## src/rtl/router_pkg.sv

```systemverilog
// Shared types for the routing crossbar: packet format, index widths and the
// default node-to-output-port route table.
package router_pkg;

  localparam int NODE_W            = 4;
  localparam int PORT_W            = 3;
  localparam int DATA_W            = 16;
  localparam int STAT_W            = 16;
  localparam int DEFAULT_NUM_NODES = 6;

  typedef logic [NODE_W-1:0] node_idx_t;
  typedef logic [PORT_W-1:0] port_idx_t;

  typedef struct packed {
    node_idx_t         dest;
    logic [DATA_W-1:0] data;
  } pkt_t;

  typedef logic [DEFAULT_NUM_NODES-1:0][PORT_W-1:0] route_table_t;

  // Element 0 is the rightmost entry: node0->0, node1->2, node2->3, rest->1.
  localparam route_table_t DEFAULT_ROUTE_TABLE = {
    port_idx_t'(1), port_idx_t'(1), port_idx_t'(1),
    port_idx_t'(3), port_idx_t'(2), port_idx_t'(0)
  };

endpackage

```

## src/rtl/rr_arbiter.sv

```systemverilog
// Round-robin arbiter: grants the first request at or after its own pointer and
// moves the pointer just past the winner; grants nothing and holds when disabled.
module rr_arbiter #(
  parameter int N = 4
) (
  input  logic         clock,
  input  logic         reset_n,
  input  logic [N-1:0] req,
  input  logic         enable,
  output logic [N-1:0] grant
);

  localparam int PTR_W = (N > 1) ? $clog2(N) : 1;

  logic [PTR_W-1:0] ptr;
  logic [PTR_W-1:0] ptr_next;
  logic [PTR_W-1:0] win;
  logic [N-1:0]     rotated;
  logic             found;

  // NOTE: every signal driven here gets a default first, so no latch is inferred.
  always_comb begin
    grant   = '0;
    win     = '0;
    found   = 1'b0;
    rotated = enable ? N'({req, req} >> ptr) : '0;
    // Scan downwards so the lowest rotated position (closest to ptr) wins.
    for (int j = N - 1; j >= 0; j--) begin
      if (rotated[j]) begin
        found = 1'b1;
        win   = PTR_W'((int'(ptr) + j) % N);
      end
    end
    for (int i = 0; i < N; i++) begin
      grant[i] = found && (win == PTR_W'(i));
    end
    ptr_next = ptr;
    if (found) begin
      ptr_next = (win == PTR_W'(N - 1)) ? '0 : win + 1'b1;
    end
  end

  // NOTE: sequential state is updated with non-blocking assignments only.
  always_ff @(posedge clock or negedge reset_n) begin
    if (!reset_n) begin
      ptr <= '0;
    end else begin
      ptr <= ptr_next;
    end
  end

endmodule

```

## src/rtl/routing_xbar_rr.sv

```systemverilog
// NUM_PORTS x NUM_PORTS packet crossbar with per-output round-robin arbitration
// and one-entry output registers. Define ROUTING_STATS_EN for forward counters.
module routing_xbar_rr
  import router_pkg::*;
#(
  parameter int                               NUM_PORTS    = 4,
  parameter int                               NUM_NODES    = 6,
  parameter logic [NUM_NODES-1:0][PORT_W-1:0] ROUTE_TABLE  = DEFAULT_ROUTE_TABLE,
  parameter int                               DEFAULT_PORT = 1
) (
  input  logic                              clock,
  input  logic                              reset_n,
  input  logic [NUM_PORTS-1:0]              pkt_in_avail,
  input  pkt_t [NUM_PORTS-1:0]              pkt_in,
  output logic [NUM_PORTS-1:0]              read_from_ib,
  input  logic [NUM_PORTS-1:0]              ob_ready_to_recv,
  output pkt_t [NUM_PORTS-1:0]              pkt_out,
  output logic [NUM_PORTS-1:0]              pkt_out_avail,
  output logic [NUM_PORTS-1:0][STAT_W-1:0]  stat_fwd_count
);

  port_idx_t [NUM_PORTS-1:0]                route;
  logic      [NUM_PORTS-1:0][NUM_PORTS-1:0] req;    // [output][input]
  logic      [NUM_PORTS-1:0][NUM_PORTS-1:0] grant;  // [output][input]
  logic      [NUM_PORTS-1:0]                can_load;
  logic      [NUM_PORTS-1:0]                xfer;
  logic      [NUM_PORTS-1:0]                load;
  pkt_t      [NUM_PORTS-1:0]                load_pkt;

  // Destinations outside the table fall through to DEFAULT_PORT.
  always_comb begin
    for (int i = 0; i < NUM_PORTS; i++) begin
      route[i] = port_idx_t'(DEFAULT_PORT);
      for (int n = 0; n < NUM_NODES; n++) begin
        if (int'(pkt_in[i].dest) == n) route[i] = ROUTE_TABLE[n];
      end
    end
  end

  always_comb begin
    for (int o = 0; o < NUM_PORTS; o++) begin
      xfer[o]     = pkt_out_avail[o] && ob_ready_to_recv[o];
      can_load[o] = reset_n && (!pkt_out_avail[o] || ob_ready_to_recv[o]);
      for (int i = 0; i < NUM_PORTS; i++) begin
        req[o][i] = pkt_in_avail[i] && (int'(route[i]) == o);
      end
    end
  end

  for (genvar o = 0; o < NUM_PORTS; o++) begin : g_out
    rr_arbiter #(
      .N (NUM_PORTS)
    ) u_arb (
      .clock   (clock),
      .reset_n (reset_n),
      .req     (req[o]),
      .enable  (can_load[o]),
      .grant   (grant[o])
    );
  end

  // Each input routes to one output, so the OR of per-output grants is one-hot per input.
  always_comb begin
    read_from_ib = '0;
    for (int o = 0; o < NUM_PORTS; o++) begin
      load[o]     = |grant[o];
      load_pkt[o] = '0;
      for (int i = 0; i < NUM_PORTS; i++) begin
        if (grant[o][i]) load_pkt[o] = pkt_in[i];
      end
      read_from_ib = read_from_ib | grant[o];
    end
  end

  // NOTE: the packet register is reset along with its valid bit so pkt_out reads 0 after reset.
  always_ff @(posedge clock or negedge reset_n) begin
    if (!reset_n) begin
      pkt_out       <= '0;
      pkt_out_avail <= '0;
    end else begin
      for (int o = 0; o < NUM_PORTS; o++) begin
        if (load[o]) begin
          pkt_out[o]       <= load_pkt[o];
          pkt_out_avail[o] <= 1'b1;
        end else if (xfer[o]) begin
          pkt_out_avail[o] <= 1'b0;
        end
      end
    end
  end

`ifdef ROUTING_STATS_EN
  always_ff @(posedge clock or negedge reset_n) begin
    if (!reset_n) begin
      stat_fwd_count <= '0;
    end else begin
      for (int o = 0; o < NUM_PORTS; o++) begin
        if (xfer[o] && (stat_fwd_count[o] != {STAT_W{1'b1}})) begin
          stat_fwd_count[o] <= stat_fwd_count[o] + 1'b1;
        end
      end
    end
  end
`else
  assign stat_fwd_count = '0;
`endif

endmodule

```

## config.mk

```make
export PLATFORM = ihp-sg13g2
export DESIGN_NAME = routing_xbar_rr
export DESIGN_NICKNAME = d
export VERILOG_FILES = /design/src/rtl/router_pkg.sv /design/src/rtl/rr_arbiter.sv /design/src/rtl/routing_xbar_rr.sv
export SDC_FILE = /design/constraint.sdc
export NUM_CORES = 1
export LEC_CHECK = 0
export BUFFER_PORTS_ARGS = -buffer_cell sg13g2_buf_4
export CORE_MARGIN = 24
export CORE_UTILIZATION = 54
export CTS_BUF_LIST = sg13g2_buf_8 sg13g2_buf_16
export DETAILED_ROUTE_END_ITERATION = 10
export HOLD_SLACK_MARGIN = 0.05
export PLACE_DENSITY = 0.83
export SETUP_SLACK_MARGIN = 0.5
export SLEW_MARGIN = 25
export SYNTH_ARGS = -nofsm -noshare
export SYNTH_HDL_FRONTEND = slang
export SYNTH_SLANG_ARGS = --single-unit
```

## constraint.sdc

```tcl
create_clock -name clock -period 1.67 [get_ports clock]
set_input_delay 0 -clock clock [delete_from_list [all_inputs] [get_ports clock]]
set_output_delay 0 -clock clock [all_outputs]
set_load 0.1 [all_outputs]
```

## ihp-sg13g2_excerpts/config.mk

```make
# Excerpt of ihp-sg13g2/config.mk
# The design's config.mk overrides what is set with ?=.
export DONT_USE_CELLS += \
sg13g2_lgcp_1 \
sg13g2_sighold \
sg13g2_slgcp_1 \
sg13g2_dfrbp_2
export IO_PLACER_V ?= Metal2
export IO_PLACER_H ?= Metal3
export CORE_MARGIN ?= 17.5
export PLACE_DENSITY ?= 0.65
export MIN_ROUTING_LAYER    ?= Metal2
export MAX_ROUTING_LAYER    ?= Metal5
```

## ihp-sg13g2_excerpts/tech.lef

```lef
# Excerpt of ihp-sg13g2/lef/sg13g2_tech.lef
LAYER Metal1
  TYPE ROUTING ;
  DIRECTION HORIZONTAL ;
  PITCH 0.42 ;
  WIDTH 0.16 ;
END Metal1
LAYER Metal2
  TYPE ROUTING ;
  DIRECTION VERTICAL ;
  PITCH 0.48 ;
  WIDTH 0.20 ;
END Metal2
LAYER Metal3
  TYPE ROUTING ;
  DIRECTION HORIZONTAL ;
  PITCH 0.42 ;
  WIDTH 0.20 ;
END Metal3
LAYER Metal4
  TYPE ROUTING ;
  DIRECTION VERTICAL ;
  PITCH 0.48 ;
  WIDTH 0.20 ;
END Metal4
LAYER Metal5
  TYPE ROUTING ;
  DIRECTION HORIZONTAL ;
  PITCH 0.42 ;
  WIDTH 0.20 ;
END Metal5
# Excerpt of ihp-sg13g2/lef/sg13g2_stdcell.lef
SITE CoreSite
  CLASS CORE ;
  SIZE 0.48 BY 3.78 ;
END CoreSite
```

## ihp-sg13g2_excerpts/setRC.tcl

```tcl
# Excerpt of ihp-sg13g2/setRC.tcl
# Resistance in kohm and capacitance in pF, per um of wire. Final timing uses extracted values instead.
set_layer_rc -layer Metal2 -resistance 2.53519E-03 -capacitance 1.69121E-04
set_layer_rc -layer Metal3 -resistance 1.54329E-03 -capacitance 1.82832E-04
set_layer_rc -layer Metal4 -resistance 6.31424E-04 -capacitance 1.66454E-04
set_layer_rc -layer Metal5 -resistance 6.84051E-04 -capacitance 8.57431E-05
set_wire_rc -signal -resistance 2.07259E-03 -capacitance 1.73072E-04
set_wire_rc -clock -resistance 2.48603E-03 -capacitance 1.44812E-04
```

## ihp-sg13g2_excerpts/cells.lib

```liberty
/* An excerpt, not the whole library; the values are those that the flow read. It holds, for a
   selection of cell families, the type with the most total area after synthesis of the first run.
   Some cells of the worst setup path after layout of the first run are included. Delay tables are
   given for some arcs of that path, cut to the rows and columns near its slews and loads. Further
   tables are examples, with their first few index points only. Everything else is left out. */
/* ihp-sg13g2/lib/sg13g2_stdcell_typ_1p20V_25C.lib */
library (sg13g2_stdcell_typ_1p20V_25C) {
  delay_model : table_lookup;
  capacitive_load_unit (1,pf);
  leakage_power_unit : "1pW";
  time_unit : "1ns";
  voltage_unit : "1V";
  nom_temperature : 25;
  nom_voltage : 1.2;
  operating_conditions (sg13g2_stdcell_typ_1p20V_25C) {
    process : 1;
    temperature : 25;
    voltage : 1.2;
  }
  power_lut_template (POWER_7x7ds1) {
    variable_1 : input_transition_time;
    variable_2 : total_output_net_capacitance;
  }
  lu_table_template (TIMING_DELAY_7x7ds1) {
    variable_1 : input_net_transition;
    variable_2 : total_output_net_capacitance;
  }
  power_lut_template (passive_POWER_7x1ds1) {
    variable_1 : input_transition_time;
  }
  cell (sg13g2_a21oi_2) {
    area : 14.5152;
    pin (Y) {
      direction : "output";
      function : "!((A1*A2)+B1)";
      timing () {
        related_pin : "A2";
        timing_sense : negative_unate;
        timing_type : combinational;
        cell_rise (TIMING_DELAY_7x7ds1) {
          index_1 ("0.0186, 0.0966");
          index_2 ("0.001, 0.0468");
          values ( \
            "0.0509954, 0.185723", \
            "0.0785486, 0.218856" \
          );
        }
      }
    }
    pin (A1) {
      direction : "input";
      capacitance : 0.00581304;
      rise_capacitance : 0.00575811;
      fall_capacitance : 0.00586796;
    }
    pin (A2) {
      direction : "input";
      capacitance : 0.00608028;
      rise_capacitance : 0.00617136;
      fall_capacitance : 0.0059892;
    }
    pin (B1) {
      direction : "input";
      capacitance : 0.00564011;
      rise_capacitance : 0.00578165;
      fall_capacitance : 0.00549856;
    }
  }
  cell (sg13g2_a221oi_1) {
    area : 14.5152;
    cell_leakage_power : 157.856;
    pin (Y) {
      direction : "output";
      function : "!((A1*A2)+(B1*B2)+C1)";
      internal_power () {
        related_pin : "C1";
        rise_power (POWER_7x7ds1) {
          index_1 ("0.0186, 0.0966, 0.174");
          index_2 ("0.001, 0.0234, 0.039");
          values ( \
            "0.00379407, 0.00411218, 0.00411324", \
            "0.0036482, 0.00386888, 0.00390409", \
            "0.00378523, 0.00387392, 0.00384351" \
          );
        }
      }
    }
    pin (A1) {
      direction : "input";
      capacitance : 0.00296655;
      rise_capacitance : 0.00294125;
      fall_capacitance : 0.00299185;
    }
    pin (A2) {
      direction : "input";
      capacitance : 0.00300247;
      rise_capacitance : 0.00305076;
      fall_capacitance : 0.00295419;
    }
    pin (B1) {
      direction : "input";
      capacitance : 0.00292453;
      rise_capacitance : 0.00291621;
      fall_capacitance : 0.00293285;
    }
    pin (B2) {
      direction : "input";
      capacitance : 0.00302059;
      rise_capacitance : 0.00308525;
      fall_capacitance : 0.00295594;
    }
    pin (C1) {
      direction : "input";
      capacitance : 0.0028559;
      rise_capacitance : 0.00293337;
      fall_capacitance : 0.00277843;
    }
  }
  cell (sg13g2_buf_1) {
    area : 7.2576;
    cell_leakage_power : 110.317;
    pin (X) {
      direction : "output";
      function : "A";
      timing () {
        related_pin : "A";
        timing_sense : positive_unate;
        timing_type : combinational;
        cell_fall (TIMING_DELAY_7x7ds1) {
          index_1 ("0.0186, 0.0966, 0.174");
          index_2 ("0.001, 0.0234");
          values ( \
            "0.0526983, 0.107891", \
            "0.0854813, 0.142136", \
            "0.105421, 0.163464" \
          );
        }
      }
    }
    pin (A) {
      direction : "input";
      capacitance : 0.00226339;
      rise_capacitance : 0.00229273;
      fall_capacitance : 0.00223405;
    }
  }
  cell (sg13g2_buf_2) {
    area : 9.072;
    pin (X) {
      direction : "output";
      function : "A";
      timing () {
        related_pin : "A";
        timing_sense : positive_unate;
        timing_type : combinational;
        cell_fall (TIMING_DELAY_7x7ds1) {
          index_1 ("0.0186, 0.0966");
          index_2 ("0.001, 0.0468");
          values ( \
            "0.0610477, 0.122568", \
            "0.0973287, 0.160149" \
          );
        }
      }
    }
    pin (A) {
      direction : "input";
      capacitance : 0.00261926;
      rise_capacitance : 0.002663;
      fall_capacitance : 0.00257552;
    }
  }
  cell (sg13g2_dfrbpq_1) {
    area : 48.9888;
    cell_leakage_power : 510.516;
    pin (Q) {
      direction : "output";
      function : "IQ";
    }
    pin (CLK) {
      direction : "input";
      capacitance : 0.00276968;
      rise_capacitance : 0.00296935;
      fall_capacitance : 0.00253673;
      internal_power () {
        rise_power (passive_POWER_7x1ds1) {
          index_1 ("0.0186, 0.0966");
          values ( \
            "0.0110468, 0.0106605" \
          );
        }
      }
    }
    pin (D) {
      direction : "input";
      capacitance : 0.00141962;
      rise_capacitance : 0.00140953;
      fall_capacitance : 0.00142972;
    }
    pin (RESET_B) {
      direction : "input";
      capacitance : 0.00508666;
      rise_capacitance : 0.00509659;
      fall_capacitance : 0.00507838;
    }
    ff (IQ,IQN) {
      clear : "RESET_B'";
      clocked_on : "CLK";
      next_state : "D";
    }
  }
  cell (sg13g2_dfrbpq_2) {
    area : 50.8032;
    pin (Q) {
      direction : "output";
      function : "IQ";
      timing () {
        related_pin : "CLK";
        timing_sense : non_unate;
        timing_type : rising_edge;
        cell_rise (TIMING_DELAY_7x7ds1) {
          index_1 ("0.0186, 0.0966");
          index_2 ("0.0468, 0.078");
          values ( \
            "0.239245, 0.282804", \
            "0.276785, 0.320311" \
          );
        }
      }
    }
    pin (CLK) {
      direction : "input";
      capacitance : 0.00277906;
      rise_capacitance : 0.00297907;
      fall_capacitance : 0.00254571;
    }
    pin (D) {
      direction : "input";
      capacitance : 0.00142328;
      rise_capacitance : 0.00141333;
      fall_capacitance : 0.00143324;
    }
    pin (RESET_B) {
      direction : "input";
      capacitance : 0.00513072;
      rise_capacitance : 0.00514108;
      fall_capacitance : 0.00512209;
    }
    ff (IQ,IQN) {
      clear : "RESET_B'";
      clocked_on : "CLK";
      next_state : "D";
    }
  }
  cell (sg13g2_nand4_1) {
    area : 10.8864;
    pin (Y) {
      direction : "output";
      function : "!(A*B*C*D)";
      timing () {
        related_pin : "A";
        timing_sense : negative_unate;
        timing_type : combinational;
        cell_fall (TIMING_DELAY_7x7ds1) {
          index_1 ("0.0966, 0.174, 0.3294");
          index_2 ("0.001, 0.0234");
          values ( \
            "0.0832838, 0.269501", \
            "0.101703, 0.302745", \
            "0.128065, 0.362824" \
          );
        }
      }
    }
    pin (A) {
      direction : "input";
      capacitance : 0.00287103;
      rise_capacitance : 0.00290247;
      fall_capacitance : 0.00283958;
    }
    pin (B) {
      direction : "input";
      capacitance : 0.00301034;
      rise_capacitance : 0.00310698;
      fall_capacitance : 0.00291369;
    }
    pin (C) {
      direction : "input";
      capacitance : 0.00302907;
      rise_capacitance : 0.00313842;
      fall_capacitance : 0.00291972;
    }
    pin (D) {
      direction : "input";
      capacitance : 0.00299934;
      rise_capacitance : 0.00312127;
      fall_capacitance : 0.00287742;
    }
  }
  cell (sg13g2_nor3_2) {
    area : 16.3296;
    pin (Y) {
      direction : "output";
      function : "!(A+B+C)";
      timing () {
        related_pin : "C";
        timing_sense : negative_unate;
        timing_type : combinational;
        cell_fall (TIMING_DELAY_7x7ds1) {
          index_1 ("0.0186, 0.0966");
          index_2 ("0.001, 0.0468");
          values ( \
            "0.0219158, 0.0750388", \
            "0.0433905, 0.121461" \
          );
        }
      }
    }
    pin (A) {
      direction : "input";
      capacitance : 0.00575969;
      rise_capacitance : 0.00569391;
      fall_capacitance : 0.00582547;
    }
    pin (B) {
      direction : "input";
      capacitance : 0.0057518;
      rise_capacitance : 0.00575015;
      fall_capacitance : 0.00575344;
    }
    pin (C) {
      direction : "input";
      capacitance : 0.00557185;
      rise_capacitance : 0.00574315;
      fall_capacitance : 0.00540054;
    }
  }
  cell (sg13g2_o21ai_1) {
    area : 9.072;
    cell_leakage_power : 126.64;
    pin (Y) {
      direction : "output";
      function : "!((A1+A2)*B1)";
      timing () {
        related_pin : "A2";
        timing_sense : negative_unate;
        timing_type : combinational;
        cell_rise (TIMING_DELAY_7x7ds1) {
          index_1 ("0.0186, 0.0966, 0.174");
          index_2 ("0.001, 0.0234, 0.039");
          values ( \
            "0.0584838, 0.216364, 0.323736", \
            "0.0878974, 0.251992, 0.359716", \
            "0.108542, 0.286795, 0.394957" \
          );
        }
      }
    }
    pin (A1) {
      direction : "input";
      capacitance : 0.00337155;
      rise_capacitance : 0.00346418;
      fall_capacitance : 0.00327892;
    }
    pin (A2) {
      direction : "input";
      capacitance : 0.0033406;
      rise_capacitance : 0.00352754;
      fall_capacitance : 0.00315366;
    }
    pin (B1) {
      direction : "input";
      capacitance : 0.00320963;
      rise_capacitance : 0.00329962;
      fall_capacitance : 0.00311964;
    }
  }
}
```

-- Use of the excerpt's cells after synthesis of the first run
- cells by type (library cell ; number ; area of all instances (um^2)):
    dfrbpq_1 ; 82 ; 4017.1
    a221oi_1 ; 68 ; 987.0
    o21ai_1 ; 99 ; 898.1
    buf_1 ; 114 ; 827.4
    nand4_1 ; 38 ; 413.7
    buf_2 ; 22 ; 199.6
    nor3_2 ; 2 ; 32.7
    a21oi_2 ; 1 ; 14.5
    other types (30) ; 480 ; 4943.4
    total ; 906 ; 12333.5

-- Slew, load and delay along the final worst setup path of the first run
Extracted parasitics: loads include the wires, and delays are computed at the effective capacitance, not at the whole load.
- path type: register to register
- clock arrival at the launching flip-flop: 0.3045 ns
- arcs (library cell ; pins ; edges ; input wire delay (ns) ; input slew (ns) ; fanout ; output load (pF) ; arc delay (ns) ; output arrival (ns)):
    dfrbpq_2 ; CLK to Q ; rise to rise ; 0.0000 ; 0.0334 ; 5 ; 0.0516 ; 0.2524 ; 0.5568
    nand4_1 ; A to Y ; rise to fall ; 0.0010 ; 0.1118 ; 2 ; 0.0124 ; 0.1835 ; 0.7413
    buf_1 ; A to X ; fall to fall ; 0.0001 ; 0.1736 ; 1 ; 0.0070 ; 0.1208 ; 0.8623
    buf_1 ; A to X ; fall to fall ; 0.0001 ; 0.0356 ; 1 ; 0.0085 ; 0.0784 ; 0.9407
    buf_1 ; A to X ; fall to fall ; 0.0002 ; 0.0356 ; 1 ; 0.0053 ; 0.0705 ; 1.0114
    buf_1 ; A to X ; fall to fall ; 0.0001 ; 0.0264 ; 1 ; 0.0131 ; 0.0857 ; 1.0972
    buf_1 ; A to X ; fall to fall ; 0.0003 ; 0.0490 ; 1 ; 0.0035 ; 0.0718 ; 1.1692
    buf_1 ; A to X ; fall to fall ; 0.0000 ; 0.0221 ; 1 ; 0.0042 ; 0.0621 ; 1.2314
    buf_1 ; A to X ; fall to fall ; 0.0000 ; 0.0231 ; 1 ; 0.0046 ; 0.0635 ; 1.2949
    buf_1 ; A to X ; fall to fall ; 0.0000 ; 0.0241 ; 1 ; 0.0048 ; 0.0645 ; 1.3595
    buf_1 ; A to X ; fall to fall ; 0.0001 ; 0.0248 ; 1 ; 0.0154 ; 0.0907 ; 1.4502
    buf_1 ; A to X ; fall to fall ; 0.0004 ; 0.0560 ; 1 ; 0.0104 ; 0.0918 ; 1.5424
    buf_1 ; A to X ; fall to fall ; 0.0002 ; 0.0416 ; 1 ; 0.0037 ; 0.0691 ; 1.6116
    buf_1 ; A to X ; fall to fall ; 0.0000 ; 0.0223 ; 1 ; 0.0128 ; 0.0834 ; 1.6950
    buf_2 ; A to X ; fall to fall ; 0.0003 ; 0.0482 ; 1 ; 0.0155 ; 0.0943 ; 1.7896
    buf_1 ; A to X ; fall to fall ; 0.0004 ; 0.0364 ; 1 ; 0.0042 ; 0.0680 ; 1.8580
    buf_2 ; A to X ; fall to fall ; 0.0000 ; 0.0234 ; 1 ; 0.0109 ; 0.0765 ; 1.9345
    buf_2 ; A to X ; fall to fall ; 0.0002 ; 0.0291 ; 1 ; 0.0079 ; 0.0752 ; 2.0099
    a21oi_2 ; A2 to Y ; fall to rise ; 0.0001 ; 0.0254 ; 1 ; 0.0152 ; 0.0951 ; 2.1052
    nor3_2 ; C to Y ; rise to fall ; 0.0003 ; 0.0955 ; 1 ; 0.0062 ; 0.0519 ; 2.1574
    o21ai_1 ; A2 to Y ; fall to rise ; 0.0001 ; 0.0448 ; 1 ; 0.0074 ; 0.1140 ; 2.2714
- arrival: 2.2715 ns
- data required time: 1.8358 ns
- setup slack: -0.4357 ns

==> flow_summary.toml, run 1 <==
[outcome]
status = "finished with violations"
violations = "max-fanout violations, negative setup slack"

[synth]
muxShareOfSynthArea = 0.0485
netlist_area_sq_mm = 0.0123
syn_inst = 906
synth_comb_area_leader = "simple AND/OR/NAND/NOR gates"
synth_seq_area_share = 0.326
ys_types = 38
synth.area.top_cells = "dfrbpq_1 (33%), a221oi_1 (8.0%), o21ai_1 (7.3%)"
syn_area_per_cell_sq_um = 13.6
synth_top_area_frac = 0.326
synth_seq_cells = 82
yosys_warnings = 1
synth_top_area_cell = "dfrbpq_1"
synth_compound_area_frac = 0.206
synth_xor_area_frac = 0.00118
synth-simple-area-share = 0.271

[setup_path]
crit_path_top_delay_cell = "dfrbpq_2"
cp.buffers_inverters = 16
worstSetupStartpointType = "flop"
crit_end = "g_out[3].u_arb.ptr[0]"
worstPathArrival_ps = 2270
r2r_slack_ps = -440
reg2reg_from = "g_out[3].u_arb.ptr[1]"
path_common_cell = "buf_1"
crit_path_cell_trace = "nand4_1, buf_1, buf_1, buf_1, buf_1, buf_1, buf_1, buf_1, buf_1, buf_1, buf_1, buf_1, buf_1, buf_2, buf_1, buf_2, buf_2, a21oi_2, nor3_2, o21ai_1"
worstSetupStartpoint = "g_out[3].u_arb.ptr[1]"
cp_top_family = "buffers and inverters"
rr_endpoint = "g_out[3].u_arb.ptr[0]"
cp.depth = 20
critPathMaxStageDelay_ps = 250
worstSetupPathType = "flop to flop"
critPathRequiredTime_ps = 1840
cp_max_fo = 5
critPathCaptureType = "flop"
r2r_cells = 20

[floorplan]
die-area_sq_mm = 0.0397
die_x_um = 199
die_y_um = 199
start_util = 0.555
top_level_ports = 242
num_rows = 39
coreArea_sq_mm = 0.0222
nWellTaps = 0

[power_and_ir_drop]
clockPowerShare = 0.165
power_frac_seq = 0.299
vdd_drop_max_mv = 16.0
powerDensity_mw_per_mm2 = 671
p_leak_nw = 423
p_sw_frac = 0.446
p_switching_mw = 6.00
intPower_mw = 7.47
combPwrFrac = 0.536

[sta]
relSlewSlack = 0.803
fanout_violations = 1
hold_viol = 0
min_period_ps = 2110
fin_crit_sh = 1.26
setup_slack_ps = -436
worst_pin_slew_ps = 493
worst_clock_skew_ps = 5.46
setup_tns_ps = -9060
setup_violations = 58
rsz0062_at_grt = "yes"
fmax_ghz = 0.475
slew_viol_final = 0

[clock_network]
clockBufferDepth = 2
path_clk_slew_ps = 30
cts_tree = "done"
htree_levels = 4
clkLatencyLatePin_ps = 310
cts-buffers-inserted = 17
root_buffer = "buf_8"
cts_sinks = 82

[placed_design]
placedInstanceArea_sq_mm = 0.0150
placed_cells = 1117
post-place-ws_ps = -44.2
numPortBuffers = 167
gp_congestion = 0.620
hpwl_um = 31800

[layout]
antennaDiodeCount = 0
multi_input_area_sq_mm = 0.00668
stdcell_count = 1359
utilization = 0.903
final_cell_area_sq_mm = 0.0201
num-fill-cells = 492
seq_area_sq_mm = 0.00403
drive_gt1_frac = 0.284
syn_to_final_growth_pct = 62.7
finalNetCount = 1437

[detailed_routing]
routed_wl_um = 63100
wl_per_cell_um = 46.5
viasPerCell = 8.14
dr.first_iter.drc_count = 1907
first_pass_iters = 6
post-route-drc-count = 0
drtAntennaViolNets = 0
via_count = 11100

[global_route]
grt_max_degree = 17
grtUsageTotal = 0.178
grt_overflow = 0
grt_pass1_vias = 9504
grt_pass1_wl_um = 77900
antenna_found_initial = 0

[job]
max_cap_viol_count = 0

[hold_path]
hp-class = "primary input to asynchronous set/reset pin"
==> cell usage after synthesis (all sizes together) <==
cell type and number:
a21o 12, nand3b 4, inv 54, and2 70
nor4 12, tielo 1, nand3 49, or4 5
nor3 15, nand2b 16, nor2b 6, and3 26
o21ai 99, dfrbpq 82, a221oi 68, and4 8
nand2 67, a22oi 22, a21oi 29, or2 3
mux2 33, xnor2 1, nor2 23, or3 2
nand4 38, buf 161
==> power by group through the flow <==
| stage | sequential, mW | combinational [mW] | clock (mW) |
|---|---|---|---|
| after floorplan | 6.05 | 2.02 | 0 |
| after global placement | 3.94 | 5.53 | 0 |
| after detailed placement | 3.95 | 5.56 | 0 |
| after CTS | 3.95 | 6.28 | 2.15 |
| after global routing | 4.05 | 7.34 | 2.29 |
| final | 4.03 | 7.21 | 2.23 |
==> worst min-delay path by stage <==
| stage | slack, ps | startpoint | end | cells after the start |
|---|---|---|---|---|
| 6_report | 80 | reset_n | g_out[0].u_arb.ptr[1] | 2 |
| 5_1_grt | 60 | reset_n | g_out[1].u_arb.ptr[1] | 2 |
| 4_1_cts | 60 | pkt_in[37] | pkt_out[37] | 4 |
| 3_5_place_dp | 220 | pkt_in[2] | pkt_out[62] | 3 |
| 3_3_place_gp | 210 | pkt_in[1] | pkt_out[61] | 3 |
| 2_1_floorplan | 100 | reset_n | g_out[0].u_arb.ptr[0] | 0 |
==> flip-flops by register name (all words and copies together) (netlist names) <==
register	count
pkt_out	70
pkt_out_avail	4
g_out.u_arb.ptr	8
==> layout make-up <==
type,instances,share of cell area
Tie cell,74,0.0268
Clock buffer,17,0.0374
Multi-Input combinational cell,608,0.333
Inverter,54,0.0168
Clock inverter,14,0.00380
Sequential cell,82,0.201
Timing Repair Buffer,510,0.381
==> layout by cell type, fill, tap and decap left out, drive strengths merged, types with 3 or more instances in the layout <==
cell type,count
a21o,12
a21oi,29
a221oi,68
a22oi,22
and2,70
and3,26
and4,8
buf,451
dfrbpq,82
dlygate4sd3,76
inv,68
mux2,33
nand2,67
nand2b,16
nand3,49
nand3b,4
nand4,38
nor2,23
nor2b,6
nor3,15
nor4,12
o21ai,99
or2,3
or4,5
tielo,74
==> per-layer routing <==
metal,global-route usage,vias to the layer above,routed length [um]
Metal3,0.257,1729,24200
Metal4,0.0576,246,14200
Metal1,-,4085,-
Metal2,0.424,5005,23500
Metal5,0.000889,-,1230
==> repair_timing <==
item	in CTS	in global routing
pin swaps	86	68
setup buffers	86	49
hold endpoints to repair	71	0
setup endpoints to repair	78	82
resized for setup	172	75
hold buffers	76	0
==> worst register-to-register path, stage by stage, from the launching register on <==
cell and delay, ps:
dfrbpq_2 250, nand4_1 180, buf_1 120, buf_1 80, buf_1 70, buf_1 90
buf_1 70, buf_1 60, buf_1 60, buf_1 60, buf_1 90, buf_1 90
buf_1 70, buf_1 80, buf_2 90, buf_1 70, buf_2 80, buf_2 80
a21oi_2 100, nor3_2 50, o21ai_1 110
==> cell families after synthesis <==
kind of cell,count (synthesis)
other,1
AO/OA/AOI/OAI,230
XOR/XNOR,1
AND/OR/NAND/NOR,344
flip-flops,82
buffers and inverters,215
multiplexers,33
==> per-stage QoR <==
stage                     hold slack [ps]  total power [mW]
after floorplan                      97.0              8.08
after global placement                213              9.47
after detailed placement              218              9.51
after CTS                            55.4              12.4
after global routing                 64.6              13.7
final                                77.0              13.5
No activity file was read; power rests on OpenSTA's default activity.
==> run 2: changes to the inputs <==
==> constraint.sdc (replaced) <==
create_clock -name clock -period 2.4 [get_ports clock]
set_input_delay 0 -clock clock [delete_from_list [all_inputs] [get_ports clock]]
set_output_delay 0 -clock clock [all_outputs]
set_load 0.1 [all_outputs]
==> flow_summary.toml, run 2 (synthesis gave the netlist of run 1 again) <==
[outcome]
status = "finished with violations"
violations = "max-fanout violations"

[floorplan]
die_x_um = 199
die-area_sq_mm = 0.0397
coreArea_sq_mm = 0.0222
top_level_ports = 242
start_util = 0.555
nWellTaps = 0
num_rows = 39
die_y_um = 199

[power_and_ir_drop]
powerDensity_mw_per_mm2 = 490
p_leak_nw = 493
vdd_drop_max_mv = 10.4
p_total_mw = 8.33

[clock_network]
root_buffer = "buf_8"
cts_sinks = 82
cts_tree = "done"
clockBufferDepth = 2
cts-buffers-inserted = 17
path_clk_slew_ps = 30
clkLatencyLatePin_ps = 300
htree_levels = 4

[placed_design]
gp_congestion = 0.599
hpwl_um = 31200
numPortBuffers = 167

[layout]
layout_common_cells = "buf_4 (168), o21ai_1 (99), buf_1 (91)"
layout_commonest_cell = "buf_4"
largestRegisters = "pkt_out x70, g_out.u_arb.ptr x8, pkt_out_avail x4"
drive_gt1_frac = 0.199
finalNetCount = 1297
antennaDiodeCount = 0
syn_to_final_growth_pct = 37.8
largest_reg_flops = 70
largest-register = "pkt_out"

[job]
max_cap_viol_count = 0

[global_route]
antenna_found_initial = 0
use_metal4 = 0.0130
grt_pass1_vias = 7999
use_metal2 = 0.341
grt_overflow = 0
grt_pass1_wl_um = 62100
grt-busiest-layer = "Metal2"
grt_max_degree = 17
grtUsageTotal = 0.140
grtUsagemetal3 = 0.217

[detailed_routing]
via_count = 8473
dr.first_iter.drc_count = 910
viasPerCell = 6.95
wl_per_cell_um = 35.2
drtAntennaViolNets = 0
routed_wl_um = 43000
post-route-drc-count = 0
first_pass_iters = 5

[sta]
relSlewSlack = 0.823
setup_tns_ps = 0
min_period_ps = 1860
setup_violations = 0
slew_viol_final = 0
rsz0062_at_grt = "yes"
hold_ws_ps = 76.0
worst_pin_slew_ps = 445
worst_clock_skew_ps = 15.4
fanout_violations = 1
hold_viol = 0
fmax_ghz = 0.537
fin_crit_sh = 0.776

[setup_path]
critPathCaptureType = "flop"
cp_max_fo = 7
worstSetupPathType = "flop to flop"
worstSetupStartpoint = "g_out[2].u_arb.ptr[1]"
worstPathArrival_ps = 2020
reg2reg_from = "g_out[2].u_arb.ptr[1]"
critPathRequiredTime_ps = 2560
worstSetupStartpointType = "flop"

[hold_path]
hp-class = "primary input to flop"
hp-start = "pkt_in[17]"
==> run 2: cell count changes in the layout (fill, tap and decap cells not counted), sizes merged <==
cell,previous run,this run
inv,68,69
dlygate4sd3,76,86
buf,451,301
==> run 2: final timing paths <==
kind / to / slack, ps / depth (start not counted)
max in group asynchronous: pkt_out[34] / 1020 / 7
min: pkt_out[37] / 80 / 5
max: pkt_out[41] / 540 / 9
min reg2reg: pkt_out[56] / 290 / 1
max reg2reg: pkt_out[41] / 540 / 9
min in group asynchronous: g_out[0].u_arb.ptr[1] / 140 / 2
==> run 2: critical path, stage by stage (launching register included) <==
cell,delay (ps)
dfrbpq_1,230
inv_1,100
nand3_1,100
a21o_1,150
a221oi_1,220
nand2_2,110
buf_2,150
mux2_1,140
dlygate4sd3_1,390
o21ai_1,120
==> run 2: timing repair <==
item / CTS / global route
hold endpoints to repair: 71 / 0
resized for setup: 4 / 20
pin swaps: 3 / 7
cloned: 0 / 0
endpoints found under the setup margin: 17 / 25
hold buffers: 86 / 0
setup buffers: 10 / 14
==> run 2: per-stage QoR <==
stage | util | worst slack [ps] | std cells | instance area, sq um
after floorplan | - | 405 | 979 | 12900
after global placement | 0.651 | 416 | 1078 | 14500
after detailed placement | 0.651 | 391 | 1078 | 14500
after CTS | 0.756 | 501 | 1206 | 16800
after global routing | 0.765 | 452 | 1220 | 17000
final | 0.765 | 537 | 1220 | 17000
==> run 2: area by class of cell <==
type / instances / area [sq um]
clock inverter: 15 / 81.6
sequential: 82 / 4020
timing repair buffer: 370 / 4770
inverter: 54 / 303
multi-input combinational: 608 / 6530
tie: 74 / 537
clock buffer: 17 / 749
fill: 883 / 5220
==> run 2: metal layers <==
metal	up-vias	routed length (um)
Metal2	3983	19500
Metal1	3799	-
Metal3	658	18900
Metal4	33	4270
Metal5	-	268
==> run 2: report_power, final <==
part           internal [mW]  total, mW  switching [mW]
logic                   1.17       4.06            2.89
clock network           1.02       1.52           0.504
registers               2.50       2.75           0.255
total                   4.68       8.33            3.65
